===== src/rtl/mem_check.sv =====
// Memory pattern checker: streams word reads from base_addr, compares each
// returned word with a captured pattern, and reports mismatch statistics.
module mem_check #(
    parameter int CNT_WIDTH   = 16,
    parameter int MEM_LATENCY = 1
) (
    input  logic                 clk,
    input  logic                 reset,
    input  logic                 start,
    input  logic [31:0]          base_addr,
    input  logic [CNT_WIDTH-1:0] word_count,
    input  logic [31:0]          pattern,
    output logic [31:0]          mem_addr,
    output logic                 mem_read,
    input  logic [31:0]          mem_rdata,
    output logic                 busy,
    output logic                 done,
    output logic [CNT_WIDTH-1:0] mismatch_count,
    output logic [31:0]          first_bad_addr,
    output logic [31:0]          first_bad_data,
    output logic                 align_err
);

    typedef enum logic [1:0] {IDLE, SCAN, DRAIN, FINISH} state_e;

    state_e                        state_q, state_d;
    logic [31:0]                   addr_q;
    logic [CNT_WIDTH-1:0]          remain_q;
    logic [31:0]                   pattern_q;
    logic [CNT_WIDTH-1:0]          mismatch_q;
    logic [31:0]                   fb_addr_q, fb_data_q;
    logic                          align_q;
    // Read-issue valid/address delayed to line up with the returning data.
    logic [MEM_LATENCY-1:0]        vld_pipe_q;
    logic [MEM_LATENCY-1:0][31:0]  addr_pipe_q;
    logic                          pend_early;
    logic                          start_ok;

    assign start_ok = (state_q == IDLE) && start;

    always_comb begin
        pend_early = 1'b0;
        for (int i = 0; i < MEM_LATENCY - 1; i++) pend_early = pend_early | vld_pipe_q[i];
    end

    always_ff @(posedge clk) begin
        if (reset) state_q <= IDLE;
        else       state_q <= state_d;
    end

    always_comb begin
        state_d = state_q;
        case (state_q)
            IDLE:   if (start) state_d = (word_count == '0 || base_addr[1:0] != 2'b00) ? FINISH : SCAN;
            SCAN:   if (remain_q == CNT_WIDTH'(1)) state_d = DRAIN;
            DRAIN:  if (!pend_early) state_d = FINISH;
            FINISH: state_d = IDLE;
            default: state_d = IDLE;
        endcase
    end

    always_comb begin
        mem_read = (state_q == SCAN);
        mem_addr = mem_read ? addr_q : 32'd0;
        busy     = (state_q == SCAN) || (state_q == DRAIN);
        done     = (state_q == FINISH);
    end

    always_ff @(posedge clk) begin
        if (reset) begin
            addr_q      <= '0;
            remain_q    <= '0;
            pattern_q   <= '0;
            mismatch_q  <= '0;
            fb_addr_q   <= '0;
            fb_data_q   <= '0;
            align_q     <= 1'b0;
            vld_pipe_q  <= '0;
            addr_pipe_q <= '0;
        end else begin
            vld_pipe_q[0]  <= mem_read;
            addr_pipe_q[0] <= mem_addr;
            for (int i = 1; i < MEM_LATENCY; i++) begin
                vld_pipe_q[i]  <= vld_pipe_q[i-1];
                addr_pipe_q[i] <= addr_pipe_q[i-1];
            end

            if (state_q == SCAN) begin
                addr_q   <= addr_q + 32'd4;
                remain_q <= remain_q - CNT_WIDTH'(1);
            end

            if (vld_pipe_q[MEM_LATENCY-1] && mem_rdata != pattern_q) begin
                if (mismatch_q != '1) mismatch_q <= mismatch_q + CNT_WIDTH'(1);
                if (mismatch_q == '0) begin
                    fb_addr_q <= addr_pipe_q[MEM_LATENCY-1];
                    fb_data_q <= mem_rdata;
                end
            end

            if (start_ok) begin
                addr_q     <= base_addr;
                remain_q   <= word_count;
                pattern_q  <= pattern;
                mismatch_q <= '0;
                fb_addr_q  <= '0;
                fb_data_q  <= '0;
                align_q    <= (base_addr[1:0] != 2'b00);
            end
        end
    end

    assign mismatch_count = mismatch_q;
    assign first_bad_addr = fb_addr_q;
    assign first_bad_data = fb_data_q;
    assign align_err      = align_q;

endmodule


===== config.mk =====
export PLATFORM = ihp-sg13g2
export DESIGN_NAME = mem_check
export DESIGN_NICKNAME = d
export VERILOG_FILES = /design/src/rtl/mem_check.sv
export SDC_FILE = /design/constraint.sdc
export NUM_CORES = 1
export LEC_CHECK = 0
export ABC_AREA = 1
export BUFFER_PORTS_ARGS = -buffer_cell sg13g2_buf_4
export CAP_MARGIN = 10
export CORE_MARGIN = 30
export CORE_UTILIZATION = 50
export CTS_CLUSTER_DIAMETER = 50
export CTS_CLUSTER_SIZE = 7
export DETAILED_ROUTE_END_ITERATION = 8
export GPL_ROUTABILITY_DRIVEN = 0
export PLACE_DENSITY = 0.76
export SYNTH_ARGS = -nofsm -noshare
export SYNTH_HDL_FRONTEND = slang
export SYNTH_SLANG_ARGS = --single-unit

===== constraint.sdc =====
create_clock -name clk -period 2.56 [get_ports clk]
set_input_delay 0.256 -clock clk [delete_from_list [all_inputs] [get_ports clk]]
set_output_delay 0.256 -clock clk [all_outputs]
set_load 0.01 [all_outputs]

Word level (Yosys, flattened, before mapping). Cells that the tools add are included. Widths: inputs -> output; s select.

Add/sub/neg operators: 3. Equal/unequal tests: 8. Muxes and demuxes: 9. Reduce and logical (&&, ||, !) cells: 13.

Operator list (number): $mux 32 (3); $add 32x3->32 const B (1); $logic_not 16->1 (2); $mux 16 (2); $ne 32x32->1 (1); $add 16x1->16 const B (1); $eq 16x1->1 const B (1); $ne 16x16->1 const B (1); $sub 16x1->16 const B (1); $pmux 2 s4 (1); $mux 2 (3); $reduce_and 2->1 (3); $eq 2x2->1 const B (2); $reduce_bool 2->1 (2); $eq 2x1->1 const B (1); $logic_and 1x1->1 (2); $logic_not 2->1 (1); $logic_or 1x1->1 (2); $ne 2x1->1 const B (1); $ne 2x2->1 const B (1); $reduce_or 2->1 (1).

Flip-flop bits (word level): 196. Bits of input ports: 115. Output and inout bits: 116.

Depth between registers and ports, before layout. Gate-level depths: netlist of run 1.

Depth after elaboration: 5. Mapped depth: 19. Depth with buffers taken out: 19.

Worst setup path after synthesis of run 1. Ideal clock, no wire load.

Path kind: register to register. Start: register addr_q[2]. End: register addr_q[30]. Library setup time: 0.124 ns. Data arrival time: 1.993 ns. Setup slack: 0.443 ns. Cell stages (with the launch flop): 16. Path buffers: 1. Period minus slack after synthesis: 2.117 ns. Path through: dfrbpq_1 -> nand2_2 -> nor3_2 -> nand4_1 -> buf_4 -> nor3_2 -> nand4_1 -> nor3_2 -> nand4_1 -> nor3_2 -> nand4_1 -> nor3_2 -> nand2_1 -> nand2_1 -> nand3_1 -> a21oi_2.

Cells in the longest elaborated chain, start to end: 3.

Ends and longest elaborated chain: start: declaration (RTL line 27) `logic [31:0] addr_q;`; start signal: assignment (RTL line 89) `addr_q <= addr_q + 32'd4;`; start signal: assignment (RTL line 102) `addr_q <= base_addr;`; $add 32x3->32 (RTL line 89); $mux 32 (RTL line 88) `if (state_q == SCAN) begin`; $mux 32 (RTL line 101) `if (start_ok) begin`.

Every way passes these cells. The select of a mux whose other input is x is not followed. A chain may end at the register's enable or synchronous reset.

Worst setup path after layout of run 1.
Start: register addr_q[3]. End: register addr_q[30].

The elaborated chain is that of the path after synthesis.

==> flow_results.xml, run 1 <==
<?xml version="1.0" encoding="UTF-8"?>
<metrics>
  <group name="status">
    <metric name="outcome" unit="">finished, violations left</metric>
    <metric name="failed_checks" unit="">max-fanout violations</metric>
  </group>
  <group name="floorplanning">
    <metric name="tapcell.inserted" unit="">0</metric>
    <metric name="core_area" unit="µm²">33200</metric>
    <metric name="die_area" unit="µm²">59300</metric>
    <metric name="io_pins" unit="">231</metric>
    <metric name="starting_density" unit="%">50.8</metric>
    <metric name="number_of_cell_rows" unit="">48</metric>
    <metric name="die_h" unit="µm">244</metric>
    <metric name="die_width" unit="µm">244</metric>
  </group>
  <group name="worst_setup_path">
    <metric name="crit_path_top_delay_cell" unit="">sg13g2_nand4_1</metric>
    <metric name="critPathRequiredTime" unit="ns">2.80</metric>
    <metric name="critical_path.startpoint_type" unit="">flip-flop</metric>
    <metric name="crit_path_cell_trace" unit="">nand2_2, nor3_2, nand4_1, buf_2, nor3_2, nand4_1, nor3_2, nand4_1, nor3_2, nand4_1, buf_1, nor3_2, buf_8, nand2_2, nand2_1, nand3_1, a21oi_2</metric>
    <metric name="wp_data_arrival" unit="ns">2.65</metric>
    <metric name="crit_type" unit="">reg -&gt; reg</metric>
    <metric name="worstPathMaxFanout" unit="">7</metric>
    <metric name="delay_contributed_by_the_slowest_stage_of_the_critical_path" unit="ns">0.23</metric>
    <metric name="critPathCaptureType" unit="">flip-flop</metric>
    <metric name="crit_path_frequent_cell" unit="">sg13g2_nor3_2</metric>
  </group>
  <group name="clocking">
    <metric name="clockRootBuffer" unit="">sg13g2_buf_8</metric>
    <metric name="htreeDepth" unit="">5</metric>
    <metric name="clk_latency" unit="ns">0.37</metric>
    <metric name="clkSlewWorstSetupHoldPaths" unit="ns">0.03</metric>
    <metric name="cts_sink_cnt" unit="">196</metric>
    <metric name="ctsLongestPathBuffers" unit="">3</metric>
    <metric name="tritoncts" unit="">done</metric>
    <metric name="cts_inserted_buffers" unit="">49</metric>
  </group>
  <group name="logic_synthesis">
    <metric name="synthDominantAreaCellType" unit="">sg13g2_dfrbpq_1</metric>
    <metric name="syn-mean-instance-area" unit="µm²">15.7</metric>
    <metric name="ys_flop_type" unit="">sg13g2_dfrbpq_1</metric>
    <metric name="synth_top_cell_area_share" unit="%">57.0</metric>
    <metric name="netlist_instances" unit="">1076</metric>
    <metric name="netlist_top_cells_area" unit="">sg13g2_dfrbpq_1, sg13g2_o21ai_1, sg13g2_a21oi_1</metric>
    <metric name="synth_area" unit="µm²">16800</metric>
    <metric name="synth_cell_type_count" unit="">27</metric>
    <metric name="number_of_register_bits_inferred_by_synthesis" unit="">196</metric>
    <metric name="yosysWarnings" unit="">1</metric>
    <metric name="ys_seq_area_share" unit="%">57.0</metric>
  </group>
  <group name="min_path">
    <metric name="type_of_the_worst_min_delay_path" unit="">in -&gt; reg</metric>
  </group>
  <group name="pwr">
    <metric name="powerDensity" unit="nW/µm²">351</metric>
    <metric name="total_leakage_power" unit="nW">766</metric>
    <metric name="vdd_ir_drop_max" unit="µV">5630</metric>
    <metric name="report.power.total" unit="mW">8.24</metric>
  </group>
  <group name="global_routing">
    <metric name="grt.total_usage" unit="%">8.79</metric>
    <metric name="wire_length_of_the_first_global_routing_pass" unit="µm">58900</metric>
    <metric name="pin_count_of_the_biggest_net_entering_global_routing" unit="">17</metric>
    <metric name="first_global_vias" unit="">8434</metric>
    <metric name="number_of_antenna_violations_at_the_first_check_in_global_routing" unit="">0</metric>
    <metric name="grt_overflow_total" unit="">0</metric>
  </group>
  <group name="place">
    <metric name="io_buffer_count" unit="">230</metric>
    <metric name="dp_worst_setup_slack" unit="ns">0.0110</metric>
    <metric name="detailedPlacementHpwl" unit="µm">32400</metric>
  </group>
  <group name="timing">
    <metric name="report.final.setup_viol" unit="">0</metric>
    <metric name="max_slew_headroom" unit="%">84.9</metric>
    <metric name="fanout_violations" unit="">1</metric>
    <metric name="final-max-slew-violation-count" unit="">0</metric>
    <metric name="timing.final.hold_violations" unit="">0</metric>
    <metric name="timing.final.crit_period" unit="ns">2.41</metric>
    <metric name="worst_slew_pin_slew" unit="ns">0.379</metric>
    <metric name="achievable-frequency" unit="GHz">0.416</metric>
    <metric name="post-route-worst-setup-slack" unit="ns">0.153</metric>
    <metric name="final.setup_skew" unit="ns">0.00948</metric>
    <metric name="period_share" unit="%">94.0</metric>
  </group>
  <group name="routing">
    <metric name="initial_drt_markers" unit="">445</metric>
    <metric name="firstDrtPassIters" unit="">4</metric>
    <metric name="post_drt_wl_per_cell" unit="µm">25.0</metric>
    <metric name="remaining_number_of_nets_flagged_by_the_antenna_check_after_routing" unit="">0</metric>
    <metric name="total_number_of_vias" unit="">8338</metric>
    <metric name="detail_route.wirelength" unit="µm">40000</metric>
    <metric name="via_density" unit="">5.21</metric>
    <metric name="remaining_drc_errors" unit="">0</metric>
  </group>
  <group name="cells_and_area">
    <metric name="num_antenna_cells" unit="">0</metric>
    <metric name="areaGrowthSynthToFinish" unit="%">39.4</metric>
    <metric name="layout-drive-gt1-share" unit="%">18.6</metric>
    <metric name="fin_nets" unit="">1713</metric>
  </group>
  <group name="run">
    <metric name="timing.max_cap.violations" unit="">0</metric>
  </group>
</metrics>
[logic make-up after synthesis]
| kind of cell | synth area share (%) |
|---|---|
| AO/OA/AOI/OAI | 15.2 |
| XOR/XNOR | 3.36 |
| buffers and inverters | 8.34 |
| flip-flops | 57.0 |
| other | 0.0431 |
| AND/OR/NAND/NOR | 16.1 |
[sequential cells by signal, indices dropped and copies added, names as in the netlist]
signal          cells
mismatch_count     16
state_q             2
addr_q             32
vld_pipe_q          1
first_bad_data     32
remain_q           16
pattern_q          32
align_err           1
first_bad_addr     32
addr_pipe_q        32
[cell usage in the layout (no fill, tap or decap), drive strengths merged, types with 2 or more instances in the layout]
master,n
a21oi,109
nand3,35
nor3,28
o21ai,123
buf,380
a221oi,6
nor2,129
dfrbpq,196
xnor2,11
a22oi,33
inv,184
nand2b,5
nand2,97
nor2b,9
and2,2
nand4,13
nor4,13
tiehi,196
xor2,28
[critical path, delay by kind of cell, from the launching register on]
family / cells / cell delay [ns]
flip-flops: 1 / 0.21
buffers and inverters: 3 / 0.35
AND/OR/NAND/NOR: 13 / 1.66
AO/OA/AOI/OAI: 1 / 0.07
[layer usage]
| layer | vias to the layer above | share of wire [%] | GRT usage [%] | routed length [µm] |
|---|---|---|---|---|
| Metal5 | - | 0 | 0 | 0 |
| Metal4 | 0 | 1.2 | 0 | 474 |
| Metal3 | 116 | 46 | 14.4 | 18300 |
| Metal2 | 3723 | 53 | 21.4 | 21200 |
| Metal1 | 4499 | - | - | - |
[timing repair]
| action | in CTS | in global routing |
|---|---|---|
| hold buffers | 0 | 1 |
| setup buffers | 3 | 16 |
| endpoints found under the hold margin | 0 | 1 |
| pin swaps | 2 | 10 |
| resized for setup | 0 | 3 |
| endpoints found under the setup margin | 1 | 7 |
[area by class of cell]
cell class / instances / area, µm²
inverter: 180 / 983
timing repair buffer: 332 / 4110
sequential: 196 / 9610
clock buffer: 49 / 1500
fill: 1575 / 9690
tie: 196 / 1420
clock inverter: 4 / 21.8
multi-input combinational: 643 / 5840
[synthesized netlist by cell type (2+ instances only)]
master	n
sg13g2_dfrbpq_1	196
sg13g2_inv_1	178
sg13g2_nor2_1	129
sg13g2_o21ai_1	123
sg13g2_a21oi_1	108
sg13g2_nand2_1	96
sg13g2_buf_1	54
sg13g2_nand3_1	35
sg13g2_a22oi_1	33
sg13g2_xor2_1	28
sg13g2_nor3_1	23
sg13g2_nand4_1	13
sg13g2_nor4_1	13
sg13g2_xnor2_1	11
sg13g2_nor2b_1	9
sg13g2_a221oi_1	6
sg13g2_nor3_2	5
sg13g2_nand2b_1	4
sg13g2_and2_1	2
sg13g2_buf_4	2
sg13g2_inv_2	2
[report_power, final]
part / switching [mW] / total [mW] / internal [mW]
clock: 0.939 / 2.80 / 1.86
sequential: 0.0940 / 4.53 / 4.44
combinational: 0.528 / 0.905 / 0.377
[metrics by stage]
stage | hold slack (ns) | utilization [%] | std cells | cell area (µm²) | setup TNS, ns
detailed placement | 0.266 | 65.6 | 1527 | 21800 | 0
floorplan | 0.256 | - | 1271 | 18300 | 0
finish | 0.0558 | 70.8 | 1600 | 23500 | 0
CTS | 0.0121 | 70.3 | 1583 | 23300 | 0
global placement | 0.266 | 65.6 | 1527 | 21800 | 0
global route | 0.0224 | 70.8 | 1600 | 23500 | -0.141
[final timing paths]
| check | startpoint | end | slack (ns) | depth (start not counted) |
|---|---|---|---|---|
| setup / recovery | addr_q[3] | addr_q[30] | 0.15 | 17 |
| hold / removal | pattern[30] | pattern_q[30] | 0.06 | 3 |
| setup reg to reg | addr_q[3] | addr_q[30] | 0.15 | 17 |
| hold reg to reg | addr_pipe_q[31] | first_bad_addr[31] | 0.27 | 2 |
Power figures use the tool's default switching activity.
==> run 2: changes to the inputs <==
--- a/config.mk
+++ b/config.mk
@@ -11,4 +11,5 @@
 export CORE_MARGIN = 30
 export CORE_UTILIZATION = 50
+export CTS_BUF_LIST = sg13g2_buf_16
 export CTS_CLUSTER_DIAMETER = 50
 export CTS_CLUSTER_SIZE = 7
==> constraint.sdc (replaced) <==
create_clock -name clk -period 2.56 [get_ports clk]
set_input_delay 0.128 -clock clk [delete_from_list [all_inputs] [get_ports clk]]
set_output_delay 0.128 -clock clk [all_outputs]
set_load 0.01 [all_outputs]
==> run 2 against run 1 <==
  * The run still ends with max-fanout violations unresolved
  * Clock skew is essentially flat
  * Critical path depth shrank 2
  * Wire length grew 7.0%
  * Hold slack lost 0.030 ns
  * Via count grew 3.9%
  * Total power grew 14%
  * Utilization grew 3.2 points
  * Maximum frequency grew 0.40%
  * Clock-buffer cell count is the same
  * Sequential cell count is the same
  * Clock power grew 39%
  * Largest cell class unchanged
==> flow_results.xml, run 2 (synthesized netlist as in run 1, its figures left out) <==
<?xml version="1.0" encoding="UTF-8"?>
<metrics>
  <group name="routing">
    <metric name="post_drt_wl_per_cell" unit="µm">26.4</metric>
    <metric name="total_number_of_vias" unit="">8664</metric>
    <metric name="remaining_number_of_nets_flagged_by_the_antenna_check_after_routing" unit="">0</metric>
    <metric name="detail_route.wirelength" unit="µm">42800</metric>
    <metric name="initial_drt_markers" unit="">463</metric>
    <metric name="firstDrtPassIters" unit="">4</metric>
    <metric name="via_density" unit="">5.36</metric>
    <metric name="remaining_drc_errors" unit="">0</metric>
  </group>
  <group name="worst_setup_path">
    <metric name="delay_contributed_by_the_slowest_stage_of_the_critical_path" unit="ns">0.23</metric>
    <metric name="worst-path-buf-inv" unit="">1</metric>
    <metric name="critPathRequiredTime" unit="ns">2.72</metric>
    <metric name="crit_type" unit="">reg -&gt; reg</metric>
    <metric name="worstPathMaxFanout" unit="">4</metric>
    <metric name="critical_path.startpoint_type" unit="">flip-flop</metric>
    <metric name="critPathCaptureType" unit="">flip-flop</metric>
    <metric name="timing.reg2reg.worst_path_depth" unit="">15</metric>
    <metric name="crit_path_top_delay_cell" unit="">sg13g2_dfrbpq_1</metric>
    <metric name="r2r-end" unit="">addr_q[26]</metric>
    <metric name="path_delay_family" unit="">simple AND/OR/NAND/NOR gates</metric>
    <metric name="crit_path_cell_trace" unit="">nand2_2, nor3_2, nand4_1, nor3_2, nand4_1, nor3_2, nand4_1, buf_2, nor3_2, nand4_1, nor2_1, nand2_1, nand2_1, nand3_1, a21oi_1</metric>
    <metric name="reg2reg_from" unit="">addr_q[2]</metric>
    <metric name="setup_slack_of_the_worst_register_to_register_path" unit="ns">0.16</metric>
    <metric name="wp_data_arrival" unit="ns">2.56</metric>
  </group>
  <group name="place">
    <metric name="dp_worst_setup_slack" unit="ns">0.0939</metric>
    <metric name="detailedPlacementHpwl" unit="µm">33400</metric>
    <metric name="placed_cells" unit="">1532</metric>
    <metric name="io_buffer_count" unit="">230</metric>
    <metric name="postPlaceCellArea" unit="µm²">21800</metric>
  </group>
  <group name="floorplanning">
    <metric name="core_area" unit="µm²">33200</metric>
    <metric name="die_width" unit="µm">244</metric>
    <metric name="tapcell.inserted" unit="">0</metric>
    <metric name="number_of_cell_rows" unit="">48</metric>
    <metric name="die_area" unit="µm²">59300</metric>
    <metric name="starting_density" unit="%">50.8</metric>
    <metric name="die_h" unit="µm">244</metric>
    <metric name="io_pins" unit="">231</metric>
  </group>
  <group name="global_routing">
    <metric name="first_global_vias" unit="">8804</metric>
    <metric name="grt.total_usage" unit="%">9.43</metric>
    <metric name="grt_overflow_total" unit="">0</metric>
    <metric name="wire_length_of_the_first_global_routing_pass" unit="µm">63300</metric>
    <metric name="pin_count_of_the_biggest_net_entering_global_routing" unit="">17</metric>
    <metric name="number_of_antenna_violations_at_the_first_check_in_global_routing" unit="">0</metric>
  </group>
  <group name="clocking">
    <metric name="htreeDepth" unit="">5</metric>
    <metric name="clkSlewWorstSetupHoldPaths" unit="ns">0.02</metric>
    <metric name="cts_sink_cnt" unit="">196</metric>
    <metric name="clockRootBuffer" unit="">sg13g2_buf_16</metric>
    <metric name="cts_repair_resize_count" unit="">0</metric>
    <metric name="tritoncts" unit="">done</metric>
    <metric name="cts_inserted_buffers" unit="">49</metric>
    <metric name="clk_latency" unit="ns">0.29</metric>
    <metric name="ctsLongestPathBuffers" unit="">3</metric>
  </group>
  <group name="pwr">
    <metric name="report.power.total" unit="mW">9.37</metric>
    <metric name="total_leakage_power" unit="nW">739</metric>
    <metric name="powerDensity" unit="nW/µm²">382</metric>
    <metric name="vdd_ir_drop_max" unit="µV">9050</metric>
  </group>
  <group name="run">
    <metric name="timing.max_cap.violations" unit="">0</metric>
  </group>
  <group name="cells_and_area">
    <metric name="design_area" unit="µm²">24600</metric>
    <metric name="leading_cell_type_in_the_layout_fill_and_taps_excluded" unit="">sg13g2_buf_4</metric>
    <metric name="fin_nets" unit="">1730</metric>
    <metric name="finalNonFillerCells" unit="">1617</metric>
    <metric name="num_antenna_cells" unit="">0</metric>
    <metric name="layout-drive-gt1-share" unit="%">18.1</metric>
    <metric name="final_util" unit="%">74.0</metric>
    <metric name="most-common-layout-cells" unit="">sg13g2_buf_4, sg13g2_dfrbpq_1, sg13g2_tiehi</metric>
    <metric name="areaGrowthSynthToFinish" unit="%">45.8</metric>
  </group>
  <group name="timing">
    <metric name="achievable-frequency" unit="GHz">0.417</metric>
    <metric name="timing.final.crit_period" unit="ns">2.40</metric>
    <metric name="final.setup_skew" unit="ns">0.00899</metric>
    <metric name="report.final.setup_viol" unit="">0</metric>
    <metric name="period_share" unit="%">93.6</metric>
    <metric name="final-max-slew-violation-count" unit="">0</metric>
    <metric name="fanout_violations" unit="">1</metric>
    <metric name="final_hold_slack" unit="ns">0.0257</metric>
    <metric name="post-route-worst-setup-slack" unit="ns">0.163</metric>
    <metric name="worst_slew_pin_slew" unit="ns">0.423</metric>
    <metric name="timing.final.hold_violations" unit="">0</metric>
    <metric name="max_slew_headroom" unit="%">83.1</metric>
    <metric name="final.setup.tns" unit="ns">0</metric>
  </group>
  <group name="min_path">
    <metric name="hold_end" unit="">pattern_q[2]</metric>
    <metric name="hold-path-cell-count" unit="">3</metric>
    <metric name="worstHoldStart" unit="">pattern[2]</metric>
    <metric name="type_of_the_worst_min_delay_path" unit="">in -&gt; reg</metric>
  </group>
  <group name="status">
    <metric name="failed_checks" unit="">max-fanout violations</metric>
    <metric name="outcome" unit="">finished, violations left</metric>
  </group>
</metrics>
[run 2: repair_timing]
item | 4_1_cts | 5_1_grt
endpoints found under the setup margin | 0 | 6
setup buffers | 0 | 5
hold endpoints to repair | 25 | 3
hold buffers | 24 | 3
[run 2: cell type report]
class                           instances  area (µm²)
Tie cell                              196        1420
Timing Repair Buffer                  349        4470
Fill cell                            1450        8630
Multi-Input combinational cell        643        5830
Clock inverter                          4        21.8
Clock buffer                           49        2220
Sequential cell                       196        9600
Inverter                              180         983
[run 2: worst max-delay path by stage]
stage,start,to,slack [ns],depth (start not counted)
floorplan,addr_q[2],addr_q[30],0.44,15
global placement,addr_q[2],addr_q[30],0.26,14
detailed placement,addr_q[2],addr_q[30],0.09,14
CTS,addr_q[2],addr_q[30],0.05,14
global route,addr_q[2],addr_q[26],-0.04,15
finish,addr_q[2],addr_q[26],0.16,15
[run 2: worst min-delay path, delay by kind of cell]
family	cells	cell delay, ns
AOI/OAI and AO/OA	1	0.06
buffers and inverters	2	0.09
[run 2: report_power, final]
group	switching, mW	internal (mW)	total [mW]
Sequential	0.0964	4.44	4.54
Combinational	0.550	0.396	0.947
Clock	1.10	2.78	3.88
Total	1.75	7.62	9.37
[run 2: routing by layer]
layer | up-vias | GRT usage [%] | part of all wire (%) | wire length [µm]
Metal2 | 3923 | 23.2 | 53 | 22600
Metal5 | - | 0 | 0.11 | 45
Metal3 | 187 | 15.1 | 44 | 19000
Metal4 | 2 | 0.280 | 2.8 | 1180
Metal1 | 4552 | - | - | -
==> run 3: changes to the inputs <==
- CORE_UTILIZATION: 50 -> 54
- PLACE_DENSITY: 0.76 -> 0.81
- clock period: 2.56 -> 3 ns (I/O delays scaled with it)
==> run 3 against run 2 <==
  * The flow still finishes with violations (max-fanout violations)
  * Clock power decreased by 15%
  * Maximum frequency down 9.1%
  * Wire length is 1.0% lower
  * Sequential share of layout area grew 0.88 points
  * Clock skew decreased by 0.0016 ns
  * Non-clock buffer count is 38 lower
  * Total power decreased by 15%
  * Final cell count decreased by 2.4%
==> flow_results.xml, run 3 (synthesized netlist as in run 1, its figures left out) <==
<?xml version="1.0" encoding="UTF-8"?>
<metrics>
  <group name="routing">
    <metric name="remaining_drc_errors" unit="">0</metric>
    <metric name="metal4RoutedLength" unit="µm">1270</metric>
    <metric name="total_number_of_vias" unit="">8690</metric>
    <metric name="wl_metal2" unit="µm">22000</metric>
    <metric name="remaining_number_of_nets_flagged_by_the_antenna_check_after_routing" unit="">0</metric>
    <metric name="initial_drt_markers" unit="">406</metric>
    <metric name="post_drt_wl_per_cell" unit="µm">26.8</metric>
    <metric name="firstDrtPassIters" unit="">4</metric>
    <metric name="wl_metal3" unit="µm">19000</metric>
    <metric name="detail_route.wirelength" unit="µm">42300</metric>
    <metric name="via_density" unit="">5.50</metric>
  </group>
  <group name="cells_and_area">
    <metric name="fin_nets" unit="">1692</metric>
    <metric name="areaGrowthSynthToFinish" unit="%">42.6</metric>
    <metric name="most-common-layout-cells" unit="">sg13g2_buf_4, sg13g2_dfrbpq_1, sg13g2_tiehi</metric>
    <metric name="layout-drive-gt1-share" unit="%">18.4</metric>
    <metric name="num_antenna_cells" unit="">0</metric>
    <metric name="design_area" unit="µm²">24000</metric>
    <metric name="fill_cells" unit="">1236</metric>
    <metric name="final_util" unit="%">78.4</metric>
    <metric name="finalNonFillerCells" unit="">1579</metric>
    <metric name="leading_cell_type_in_the_layout_fill_and_taps_excluded" unit="">sg13g2_buf_4</metric>
  </group>
  <group name="global_routing">
    <metric name="grt_overflow_total" unit="">0</metric>
    <metric name="number_of_antenna_violations_at_the_first_check_in_global_routing" unit="">0</metric>
    <metric name="wire_length_of_the_first_global_routing_pass" unit="µm">62200</metric>
    <metric name="first_global_vias" unit="">8613</metric>
    <metric name="grt.total_usage" unit="%">9.88</metric>
    <metric name="pin_count_of_the_biggest_net_entering_global_routing" unit="">17</metric>
  </group>
  <group name="worst_setup_path">
    <metric name="critPathCaptureType" unit="">flip-flop</metric>
    <metric name="timing.reg2reg.worst_path_depth" unit="">16</metric>
    <metric name="worstPathMaxFanout" unit="">4</metric>
    <metric name="critPathRequiredTime" unit="ns">3.16</metric>
    <metric name="setup_slack_of_the_worst_register_to_register_path" unit="ns">0.36</metric>
    <metric name="critical_path.startpoint_type" unit="">flip-flop</metric>
    <metric name="crit_type" unit="">reg -&gt; reg</metric>
    <metric name="wp_data_arrival" unit="ns">2.79</metric>
    <metric name="reg2reg_from" unit="">addr_q[2]</metric>
    <metric name="r2r-end" unit="">addr_q[30]</metric>
  </group>
  <group name="min_path">
    <metric name="hold-path-cell-count" unit="">2</metric>
    <metric name="worstHoldStart" unit="">reset</metric>
    <metric name="type_of_the_worst_min_delay_path" unit="">in -&gt; reg</metric>
    <metric name="hold_end" unit="">addr_q[10]</metric>
  </group>
  <group name="timing">
    <metric name="fanout_violations" unit="">1</metric>
    <metric name="final.setup_skew" unit="ns">0.00738</metric>
    <metric name="rsz0062_at_grt" unit="">no</metric>
    <metric name="timing.final.hold_violations" unit="">0</metric>
    <metric name="period_share" unit="%">87.9</metric>
    <metric name="worst_slew_pin_slew" unit="ns">0.524</metric>
    <metric name="post-route-worst-setup-slack" unit="ns">0.362</metric>
    <metric name="report.final.setup_viol" unit="">0</metric>
    <metric name="timing.final.crit_period" unit="ns">2.64</metric>
    <metric name="final.setup.tns" unit="ns">0</metric>
    <metric name="max_slew_headroom" unit="%">79.1</metric>
    <metric name="achievable-frequency" unit="GHz">0.379</metric>
    <metric name="final-max-slew-violation-count" unit="">0</metric>
  </group>
  <group name="pwr">
    <metric name="powerDensity" unit="nW/µm²">331</metric>
    <metric name="vdd_ir_drop_max" unit="µV">11800</metric>
    <metric name="total_leakage_power" unit="nW">613</metric>
  </group>
  <group name="clocking">
    <metric name="clk_latency" unit="ns">0.29</metric>
    <metric name="ctsLongestPathBuffers" unit="">3</metric>
    <metric name="htreeDepth" unit="">5</metric>
    <metric name="clockRootBuffer" unit="">sg13g2_buf_16</metric>
    <metric name="cts_sink_cnt" unit="">196</metric>
    <metric name="tritoncts" unit="">done</metric>
    <metric name="post-cts-setup-buffers" unit="">0</metric>
    <metric name="ctsHoldBuffers" unit="">0</metric>
    <metric name="cts_repair_resize_count" unit="">0</metric>
    <metric name="clkSlewWorstSetupHoldPaths" unit="ns">0.02</metric>
    <metric name="cts_inserted_buffers" unit="">49</metric>
  </group>
  <group name="status">
    <metric name="failed_checks" unit="">max-fanout violations</metric>
    <metric name="outcome" unit="">finished, violations left</metric>
  </group>
  <group name="floorplanning">
    <metric name="core_area" unit="µm²">30600</metric>
    <metric name="io_pins" unit="">231</metric>
    <metric name="die_area" unit="µm²">56000</metric>
    <metric name="tapcell.inserted" unit="">0</metric>
    <metric name="die_h" unit="µm">237</metric>
    <metric name="die_width" unit="µm">237</metric>
    <metric name="number_of_cell_rows" unit="">46</metric>
    <metric name="starting_density" unit="%">55.0</metric>
  </group>
  <group name="place">
    <metric name="detailedPlacementHpwl" unit="µm">33100</metric>
    <metric name="placed_cells" unit="">1522</metric>
    <metric name="postPlaceCellArea" unit="µm²">21700</metric>
    <metric name="dp_worst_setup_slack" unit="ns">0.398</metric>
    <metric name="io_buffer_count" unit="">230</metric>
  </group>
  <group name="run">
    <metric name="timing.max_cap.violations" unit="">0</metric>
  </group>
</metrics>
run 3: changes by cell type in the layout (fill, tap and decap cells not counted), sizes merged:
| cell | before | now |
|---|---|---|
| buf | 371 | 360 |
| dlygate4sd3 | 27 | 0 |
run 3: routing by layer:
metal	share of wire [%]	track usage, %
Metal5	0	0
Metal4	3.0	0.0472
Metal3	45	15.6
Metal2	52	24.9
run 3: metrics by stage:
| step | hold slack, ns | power, mW |
|---|---|---|
| 4_1_cts | 0.00625 | 7.97 |
| 5_1_grt | 0.00656 | 8.18 |
| 3_5_place_dp | 0.264 | 4.65 |
| 6_report | 0.0249 | 7.95 |
| 2_1_floorplan | 0.249 | 4.30 |
| 3_3_place_gp | 0.264 | 4.63 |
run 3: worst max path at each step:
stage / from / end / slack, ns / depth (start not counted)
2_1_floorplan: addr_q[2] / addr_q[30] / 0.88 / 15
3_3_place_gp: addr_q[2] / addr_q[30] / 0.55 / 14
3_5_place_dp: addr_q[2] / addr_q[30] / 0.40 / 14
4_1_cts: addr_q[2] / addr_q[30] / 0.30 / 14
5_1_grt: addr_q[2] / addr_q[31] / 0.09 / 16
6_report: addr_q[2] / addr_q[30] / 0.36 / 16
run 3: report_power, final:
group          switching, mW  internal, mW
clock                  0.930          2.37
combinational          0.463         0.316
sequential            0.0822          3.79
total                   1.48          6.48
run 3: critical path, stage by stage, from the launching register on:
cell             delay (ns)
sg13g2_dfrbpq_1        0.24
sg13g2_nand2_2         0.10
sg13g2_nor3_2          0.10
sg13g2_nand4_1         0.12
sg13g2_buf_2           0.12
sg13g2_nor3_2          0.16
sg13g2_nand4_1         0.29
sg13g2_nor3_2          0.15
sg13g2_nand4_1         0.25
sg13g2_nor3_2          0.18
sg13g2_nand4_1         0.26
sg13g2_nor3_2          0.17
sg13g2_buf_1           0.11
sg13g2_nand2_1         0.05
sg13g2_nand2_1         0.04
sg13g2_nand3_1         0.09
sg13g2_a21oi_2         0.07
run 3: cell type report:
type	instances	area [µm²]	share of cell area, %
Tie cell	196	1420	5.92
Multi-Input combinational cell	643	5830	24.3
Sequential cell	196	9600	40.0
Timing Repair Buffer	311	3930	16.4
Inverter	180	983	4.09
Clock buffer	49	2220	9.26
Clock inverter	4	21.8	0.0907
